<file path="src/rtl/serial_add_ctrl.sv">
// -----------------------------------------------------------------------------
// serial_add_ctrl
//
// Bit-serial adder controller. A single one-bit full-add slice is applied to
// two WIDTH-bit operands, one bit per clock, LSB first. The final sum and
// carry-out are registered and announced with a one-cycle done pulse.
// This replaces a WIDTH-bit parallel adder with a single slice, trading
// latency for area.
//
// Parameters
//   WIDTH   operand/sum width in bits (1..64)
//
// Ports
//   clk     in   clock, rising edge
//   rst_n   in   asynchronous active-low reset
//   start   in   request, accepted only while ready=1
//   A, B    in   operands, captured on the accepting edge only
//   ready   out  high in IDLE and DONE (start will be accepted)
//   busy    out  high while the serial add is running
//   done    out  one-cycle pulse: Sum/Carry have just been updated
//   Sum     out  registered (A+B) mod 2^WIDTH of the last completed add
//   Carry   out  registered carry-out of the last completed add
// -----------------------------------------------------------------------------
module serial_add_ctrl #(
   parameter int WIDTH = 8
) (
   input  logic             clk,
   input  logic             rst_n,
   input  logic             start,
   input  logic [WIDTH-1:0] A,
   input  logic [WIDTH-1:0] B,
   output logic             ready,
   output logic             busy,
   output logic             done,
   output logic [WIDTH-1:0] Sum,
   output logic             Carry
);

   localparam int             CW   = $clog2(WIDTH + 1);
   localparam logic [CW-1:0] LAST = CW'(WIDTH - 1);

   // Each status output maps onto exactly one state bit ({done, busy, ready}),
   // so the outputs are straight flop outputs and cannot glitch.
   typedef enum logic [2:0] {
      IDLE = 3'b001,
      RUN  = 3'b010,
      DONE = 3'b101
   } state_t;

   state_t           state_q, state_d;
   logic [WIDTH-1:0] sa_q, sa_d;
   logic [WIDTH-1:0] sb_q, sb_d;
   logic [WIDTH-1:0] sacc_q, sacc_d;
   logic [WIDTH-1:0] sum_q, sum_d;
   logic             c_q, c_d;
   logic             carry_q, carry_d;
   logic [CW-1:0]    cnt_q, cnt_d;

   // One-bit full-add slice built from two half adders.
   logic             ha1_s, ha1_c, ha2_s, ha2_c, c_out;
   logic [WIDTH-1:0] sacc_shift;

   assign ha1_s = sa_q[0] ^ sb_q[0];
   assign ha1_c = sa_q[0] & sb_q[0];
   assign ha2_s = ha1_s ^ c_q;
   assign ha2_c = ha1_s & c_q;
   assign c_out = ha1_c | ha2_c;

   // New sum bit enters at the MSB; after WIDTH shifts bit 0 holds the LSB.
   // Written as shift/or so it also covers WIDTH=1 without a special case.
   assign sacc_shift = (sacc_q >> 1) | (WIDTH'(ha2_s) << (WIDTH - 1));

   always_comb begin
      state_d = state_q;
      sa_d    = sa_q;
      sb_d    = sb_q;
      sacc_d  = sacc_q;
      sum_d   = sum_q;
      c_d     = c_q;
      carry_d = carry_q;
      cnt_d   = cnt_q;

      case (state_q)
         IDLE, DONE: begin
            if (start) begin
               sa_d    = A;
               sb_d    = B;
               c_d     = 1'b0;
               cnt_d   = '0;
               sacc_d  = '0;
               state_d = RUN;
            end else begin
               state_d = IDLE;
            end
         end
         RUN: begin
            // start is deliberately not looked at here: requests during a
            // run are dropped, not queued.
            sa_d   = sa_q >> 1;
            sb_d   = sb_q >> 1;
            c_d    = c_out;
            sacc_d = sacc_shift;
            cnt_d  = cnt_q + CW'(1);
            if (cnt_q == LAST) begin
               sum_d   = sacc_shift;
               carry_d = c_out;
               state_d = DONE;
            end
         end
         default: begin
            state_d = IDLE;
         end
      endcase
   end

   always_ff @(posedge clk or negedge rst_n) begin
      if (!rst_n) begin
         state_q <= IDLE;
         sa_q    <= '0;
         sb_q    <= '0;
         sacc_q  <= '0;
         sum_q   <= '0;
         c_q     <= 1'b0;
         carry_q <= 1'b0;
         cnt_q   <= '0;
      end else begin
         state_q <= state_d;
         sa_q    <= sa_d;
         sb_q    <= sb_d;
         sacc_q  <= sacc_d;
         sum_q   <= sum_d;
         c_q     <= c_d;
         carry_q <= carry_d;
         cnt_q   <= cnt_d;
      end
   end

   assign ready = state_q[0];
   assign busy  = state_q[1];
   assign done  = state_q[2];
   assign Sum   = sum_q;
   assign Carry = carry_q;

endmodule

</file>
<file path="config.mk">
export PLATFORM = ihp-sg13g2
export DESIGN_NAME = serial_add_ctrl
export DESIGN_NICKNAME = d
export VERILOG_FILES = /design/src/rtl/serial_add_ctrl.sv
export SDC_FILE = /design/constraint.sdc
export NUM_CORES = 1
export LEC_CHECK = 0
export BUFFER_PORTS_ARGS = -buffer_cell sg13g2_buf_2
export CAP_MARGIN = 5
export CORE_MARGIN = 22
export CORE_UTILIZATION = 56
export CTS_CLUSTER_DIAMETER = 80
export DETAILED_ROUTE_END_ITERATION = 16
export GPL_ROUTABILITY_DRIVEN = 1
export PLACE_DENSITY_LB_ADDON = 0.3
export SLEW_MARGIN = 20
export SYNTH_ARGS = -nofsm -noshare
export SYNTH_HDL_FRONTEND = slang
export SYNTH_SLANG_ARGS = --single-unit
</file>
<file path="constraint.sdc">
create_clock -name clk -period 2.1 [get_ports clk]
set_clock_uncertainty 0.1 [all_clocks]
set_input_delay 0.315 -clock clk [delete_from_list [all_inputs] [get_ports clk]]
set_output_delay 0.315 -clock clk [all_outputs]
set_load 0.03 [all_outputs]
</file>
After elaboration in Yosys (flattened, before gate mapping)
Cells that the tools add are included.
{ "classes": {"n_addsub": 1, "n_mul": 0, "div": 0, "n_lt_le_gt_ge": 0, "eq_ne": 6, "n_shift": 0, "n_mux": 13, "bitwise": 6, "n_reduce_logical": 4} }
{ "ops": {"columns": ["op", "n"], "rows": [
  ["8-bit case mux with 2 select lines", 3],
  ["8-bit 2-to-1 mux", 3],
  ["7-bit by 8-bit OR with 8-bit output", 1],
  ["4-bit case mux with 2 select lines", 1],
  ["3-bit case mux with 2 select lines", 1],
  ["4-bit by 1-bit adder with 4-bit output (second input constant)", 1],
  ["4-bit by 3-bit == test with 1-bit output (second input constant)", 1],
  ["4-bit 2-to-1 mux", 1],
  ["2-bit != test (second input constant)", 2],
  ["2-bit AND reduction", 2],
  ["3-bit by 1-bit == test with 1-bit output (second input constant)", 1],
  ["3-bit by 2-bit == test with 1-bit output (second input constant)", 1],
  ["3-bit == test (second input constant)", 1],
  ["3-bit 2-to-1 mux", 1],
  ["1-bit AND", 2],
  ["2-bit 2-to-1 mux", 1],
  ["1-bit case mux with 2 select lines", 1],
  ["2-bit nonzero test", 1],
  ["2-bit OR reduction", 1],
  ["1-bit XOR", 2],
  ["1-bit 2-to-1 mux", 1],
  ["1-bit OR", 1]
]} }
{ "totals": {"regBits": 41, "latch_bits": 0, "mem_bits_rw": 0, "romBits": 0, "in_bits": 19, "output_inout_bits": 12, "wordCells": 38, "n_memories": 0} }

Logic depth before layout (Yosys ltp)
Gate-level depths: netlist of the first run.
{ "depth": {"depth_word": 4, "depth_mapped": 5, "mapped_depth_nobuf": 3} }

Worst setup path before layout of the first run
Ideal clock, no wire load.
{ "synth_path": {"kind": "reg2reg", "from": "register state_q[1]", "to": "register carry_q, in the netlist Carry", "arrival_ns": 0.862, "required_time_ns": 1.878, "setup_slack_ns": 1.016, "stages_incl_launch_ff": 5, "cell_sequence": "dfrbpq_1 > nand3b_1 > nor3_1 > buf_2 > mux2_1"} }
{ "synth_between": {"elab_chain_cells": 2} }
{ "synth_rtl": {"columns": ["item", "line_no", "rtl"], "rows": [
  ["start, declared", "50", "state_t state_q, state_d;"],
  ["start signal, assigned", "127", "state_q <= state_d;"],
  ["3-bit by 2-bit == test with 1-bit output", "83", "case (state_q)"],
  ["2-bit AND reduction (no line)", null, null],
  ["end signal, assigned", "133", "carry_q <= carry_d;"],
  ["end, declared", "56", "logic carry_q, carry_d;"]
]} }
No other way between the ends.
A chain may end at the register's enable or synchronous reset.

Worst setup path in the final report of the first run
{ "layout_path": {"from": "register state_q[0]", "to": "output ready"} }
{ "layout_lines": {"columns": ["item", "line_no", "rtl"], "rows": [
  ["end, declared", "32", "output logic ready,"]
]} }
No word-level cell between the ends.

==> results of run 1 <==
[per-stage QoR]
stage               cell area (µm²)  std cells  setup slack (ps)  power (µW)  utilization [%]
floorplan                      3460        194              1020        1910                -
global placement               3790        235               794        2070             64.1
detailed placement             3790        235               774        2100             64.1
CTS                            3920        244               591        2410             66.3
global route                   3920        244               507        2530             66.3
finish                         3920        244               596        2410             66.3
[final cells by class]
| class | count | area share (%) |
|---|---|---|
| timing repair buffer | 54 | 11.4 |
| inverter | 11 | 1.53 |
| multi-input combinational | 130 | 33.8 |
| sequential | 40 | 50.0 |
| clock buffer | 9 | 3.33 |
[worst paths after layout]
check                                 from   endpoint  slack, ps  cells past startpoint
worst max-delay path            state_q[0]      ready        600                      4
worst min-delay path                  B[7]    sb_q[7]        160                      3
worst max register to register    cnt_q[0]     Sum[0]        760                      4
worst min register to register     sa_q[1]    sa_q[1]        210                      2
max in group asynchronous            rst_n  sacc_q[4]       1270                      3
min in group asynchronous            rst_n    sb_q[5]        200                      1
[sequential cells by signal, summed over array words and instances, names as in the netlist]
register,cells
sacc_q,7
sb_q,8
Sum,8
sa_q,8
c_q,1
state_q,3
cnt_q,4
Carry,1
[worst max-delay path, stage by stage, from the launching register on]
cell and delay (ps):
dfrbpq_1 200, buf_1 160, buf_1 180, inv_1 170, buf_2 160
[power by group]
part           switching, µW  internal [µW]
clock network            157            157
registers                102           1350
logic                    404            244
total                    663           1750
[cells in the mapped netlist (all sizes together)]
| cell type | n | area share, % |
|---|---|---|
| inv | 11 | 1.7 |
| nand2 | 4 | 0.84 |
| a21oi | 18 | 4.7 |
| or3 | 1 | 0.37 |
| nand3 | 3 | 0.79 |
| nand3b | 1 | 0.37 |
| xnor2 | 3 | 1.3 |
| a22oi | 15 | 4.7 |
| o21ai | 25 | 6.6 |
| nor2b | 16 | 4.3 |
| nand2b | 3 | 0.94 |
| nor3 | 2 | 0.52 |
| dfrbpq | 40 | 57 |
| and4 | 1 | 0.42 |
| nor2 | 17 | 3.6 |
| a221oi | 1 | 0.42 |
| or2 | 5 | 1.3 |
| buf | 13 | 3.4 |
| mux2 | 11 | 5.8 |
| a21o | 4 | 1.5 |
[cell families after synthesis]
| logic type | synth area share [%] |
|---|---|
| simple gates | 13.4 |
| xor+xnor | 1.26 |
| buf+inv | 5.08 |
| flops | 56.6 |
| compound gates | 17.9 |
| mux | 5.77 |
[layer usage]
layer	GRT usage [%]	wire, µm
Metal2	15.5	3440
Metal3	8.35	2530
Metal5	0	0
Metal4	0	167
[cells in the final DEF, fill, tap and decap left out, types with 2 or more instances in the layout]
cell	n
a21o_1	4
a21oi_1	18
a22oi_1	15
buf_1	24
buf_2	30
buf_4	9
dfrbpq_1	40
inv_1	11
mux2_1	11
nand2_1	4
nand2b_1	2
nand3_1	3
nor2_1	17
nor2b_1	15
nor3_1	2
o21ai_1	25
or2_1	5
xnor2_1	3
==> impl_metrics.ini, run 1 <==
[logic_synthesis]
syn_nets = 213
ys_types = 24
ys_seq_area_share_pct = 56.6
ys_warn_count = 1
avgSynthCellArea_um2 = 17.8
ys_ff_latch = 40
syn_inst = 194
syn_area_um2 = 3460

[grt]
first_global_vias = 1559
grt_use_total_pct = 5.73
grt_pass1_wl_mm = 9.67
grt_overflow = 0
antenna_found_initial = 0
grt_max_degree = 9

[place]
gp_congestion = 0.519
hpwlAfterDp_mm = 4.87
port_buffers = 30

[clocking]
cts_hold_buf = 0
h-tree-depth = 3
cts-buffers-inserted = 9
cts.path.max_buffers = 2
post-cts-setup-buffers = 0
clkSlewWorstSetupHoldPaths_ps = 40
cts.sinks = 40
clock_latency_ps = 220
ctsRootBufferMaster = buf_4
cts_tree = built
cts_resized = 0

[timing]
finalHoldViolations = 0
setup_viol = 0
drv_fanout = 0
tightest_slew_ps = 378
rsz0062_at_grt = no
min_period_ps = 1500
maxSlewViolCount = 0
tns_ps = 0
relSlewSlack_pct = 84.9
fmax_mhz = 665
whs_ps = 161
min_period_over_period_pct = 71.6

[min_path]
min_path_type = in -> reg

[detailed_routing]
drc = 0
wire_per_inst_um = 25.2
num_vias = 1574
finalWirelength_mm = 6.14
dr.pass1.iters = 4
ant_nets = 0
vias_per_cell = 6.45
drt_iter0_drc = 98

[critical_path]
startpoint_type = flip-flop
crit_fanout = 8
path_class = reg -> out
worstSetupEndpointType = output port
cp.required_ps = 1680
arrival_ps = 1090

[floorplanning]
die-area_um2 = 15000
die_w_um = 123
die_h_um = 123
initial_core_util_pct = 58.5
rows = 20
taps = 0
core_um2 = 5910
io_pins = 31

[power_and_ir_drop]
power.density_nw_per_um2 = 615
vdd_drop_max_mv = 5.20
p_leak_uw = 0.145

[run]
drv_cap = 0

[cells_and_area]
multi_input_area_um2 = 1330
drive_gt1_share_pct = 16.8
n_antenna_cell = 0
syn2layout_area_growth_pct = 13.3
register_area_um2 = 1960
fillers = 300
fin_nets = 265

[run_status]
status = completed
Note: power is estimated with default switching activity, not from simulation.
==> run 2: changes to the inputs <==
--- a/config.mk
+++ b/config.mk
@@ -8,7 +8,7 @@
 export BUFFER_PORTS_ARGS = -buffer_cell sg13g2_buf_2
 export CAP_MARGIN = 5
 export CORE_MARGIN = 22
-export CORE_UTILIZATION = 56
+export CORE_UTILIZATION = 51
 export CTS_CLUSTER_DIAMETER = 80
 export DETAILED_ROUTE_END_ITERATION = 16
 export GPL_ROUTABILITY_DRIVEN = 1
==> constraint.sdc (replaced) <==
create_clock -name clk -period 1.3 [get_ports clk]
set_clock_uncertainty 0.1 [all_clocks]
set_input_delay 0.195 -clock clk [delete_from_list [all_inputs] [get_ports clk]]
set_output_delay 0.195 -clock clk [all_outputs]
set_load 0.03 [all_outputs]
==> run 2 against run 1 <==
Against the previous run:
- global-route usage decreased by 0.33 points
- hold slack got worse by 110 ps
- via count decreased by 3.6%
- combinational power increased by 70%
==> impl_metrics.ini, run 2 (synthesized netlist as in run 1, its figures left out) <==
[timing]
tightest_slew_ps = 293
rsz0062_at_grt = no
drv_fanout = 0
relSlewSlack_pct = 88.3
finalHoldViolations = 0
tns_ps = 0
min_period_over_period_pct = 89.4
maxSlewViolCount = 0
fmax_mhz = 860
min_period_ps = 1160
setup_viol = 0

[critical_path]
worst-path-buf-inv = 1
path_cells = nand3_1 > nor3_1 > buf_8 > mux2_1
cpPeakStageDelay_ps = 250
cp.depth = 4
worstSetupEndpointType = flip-flop
crit_fanout = 8
cp.required_ps = 1300
arrival_ps = 1160
startpoint_type = flip-flop
reg2regPathDepth = 4
slowest_stage = dfrbpq_1
path_class = reg -> reg
path_delay_family = simple AND/OR/NAND/NOR gates

[detailed_routing]
wire_per_inst_um = 23.5
ant_nets = 0
vias_per_cell = 5.98
dr.pass1.iters = 4
finalWirelength_mm = 5.98
drt_iter0_drc = 67
num_vias = 1518
drc = 0

[floorplanning]
die-area_um2 = 16000
core_um2 = 6520
taps = 0
rows = 21
die_w_um = 126
io_pins = 31
initial_core_util_pct = 53.1
die_h_um = 126

[clocking]
post-cts-setup-buffers = 0
cts_resized = 0
cts.sinks = 40
clock_latency_ps = 220
cts_tree = built
cts.path.max_buffers = 2
ctsRootBufferMaster = buf_4
cts_hold_buf = 0
clkSlewWorstSetupHoldPaths_ps = 40
h-tree-depth = 3
cts-buffers-inserted = 9

[grt]
grt_overflow = 0
grt_pass1_wl_mm = 9.60
first_global_vias = 1582
antenna_found_initial = 0
grt_use_total_pct = 5.40
grt_max_degree = 9

[power_and_ir_drop]
p_clk_share_pct = 12.8
p_leak_uw = 0.174
switching_share_pct = 27.1
vdd_drop_max_mv = 9.81
power.density_nw_per_um2 = 973
p_sw_uw = 1070
power_frac_comb_pct = 27.9
p_int_uw = 2870
sequentialPowerShare_pct = 59.3

[min_path]
hold_depth = 3
min_path_type = in -> reg

[place]
hpwlAfterDp_mm = 4.75
port_buffers = 30
gp_congestion = 0.499

[run_status]
status = completed

[cells_and_area]
final_util_pct = 62.1
final_common_cell = dfrbpq_1
n_antenna_cell = 0
syn2layout_area_growth_pct = 16.9
drive_gt1_share_pct = 18.9
fin_nets = 275
final_cell_mix = 40 x dfrbpq_1, 33 x buf_2, 27 x buf_1, 25 x o21ai_1, 18 x a21oi_1

[run]
drv_cap = 0
==> run 2: power by group through the flow <==
stage	logic, µW	registers [µW]	clock network (µW)
after CTS	1100	2340	517
after global routing	1220	2360	553
after floorplan	741	2340	0
final	1100	2340	505
after global placement	1070	2340	0
after detailed placement	1100	2350	0
==> run 2: layout make-up <==
type | count | area [µm²]
repair buffers | 64 | 572
multi-input cells | 130 | 1330
clock buffers | 9 | 131
fillers | 349 | 2470
flip-flops and latches | 40 | 1960
inverters | 11 | 59.9
==> run 2: tightest hold or removal path, cell delays in order <==
cell     delay [ps]
buf_2            60
nand3_1          40
o21ai_1          40
==> run 2: final timing paths <==
kind / startpoint / endpoint / slack (ps)
min: A[7] / sa_q[7] / 50
max reg2reg: cnt_q[0] / Sum[2] / 140
max in group asynchronous: rst_n / Sum[4] / 610
max: cnt_q[0] / Sum[2] / 140
min in group asynchronous: rst_n / state_q[1] / 120
min reg2reg: sa_q[1] / sa_q[1] / 200
==> run 2: metrics by stage <==
stage / hold slack, ps / total power [µW] / cells / setup slack [ps] / area [µm²]
floorplan: 177 / 3080 / 194 / 216 / 3460
CTS: 40.0 / 3950 / 254 / 127 / 4050
finish: 49.3 / 3940 / 254 / 137 / 4050
detailed placement: 192 / 3450 / 245 / 126 / 3920
global placement: 188 / 3400 / 245 / 112 / 3920
global route: 31.3 / 4140 / 254 / 51.2 / 4050
==> run 2: layer usage <==
| metal | track usage, % | routed length (µm) | share of wire (%) |
|---|---|---|---|
| Metal4 | 0 | 71 | 1.2 |
| Metal3 | 8.08 | 2490 | 42 |
| Metal2 | 14.3 | 3420 | 57 |
| Metal5 | 0 | 0 | 0 |
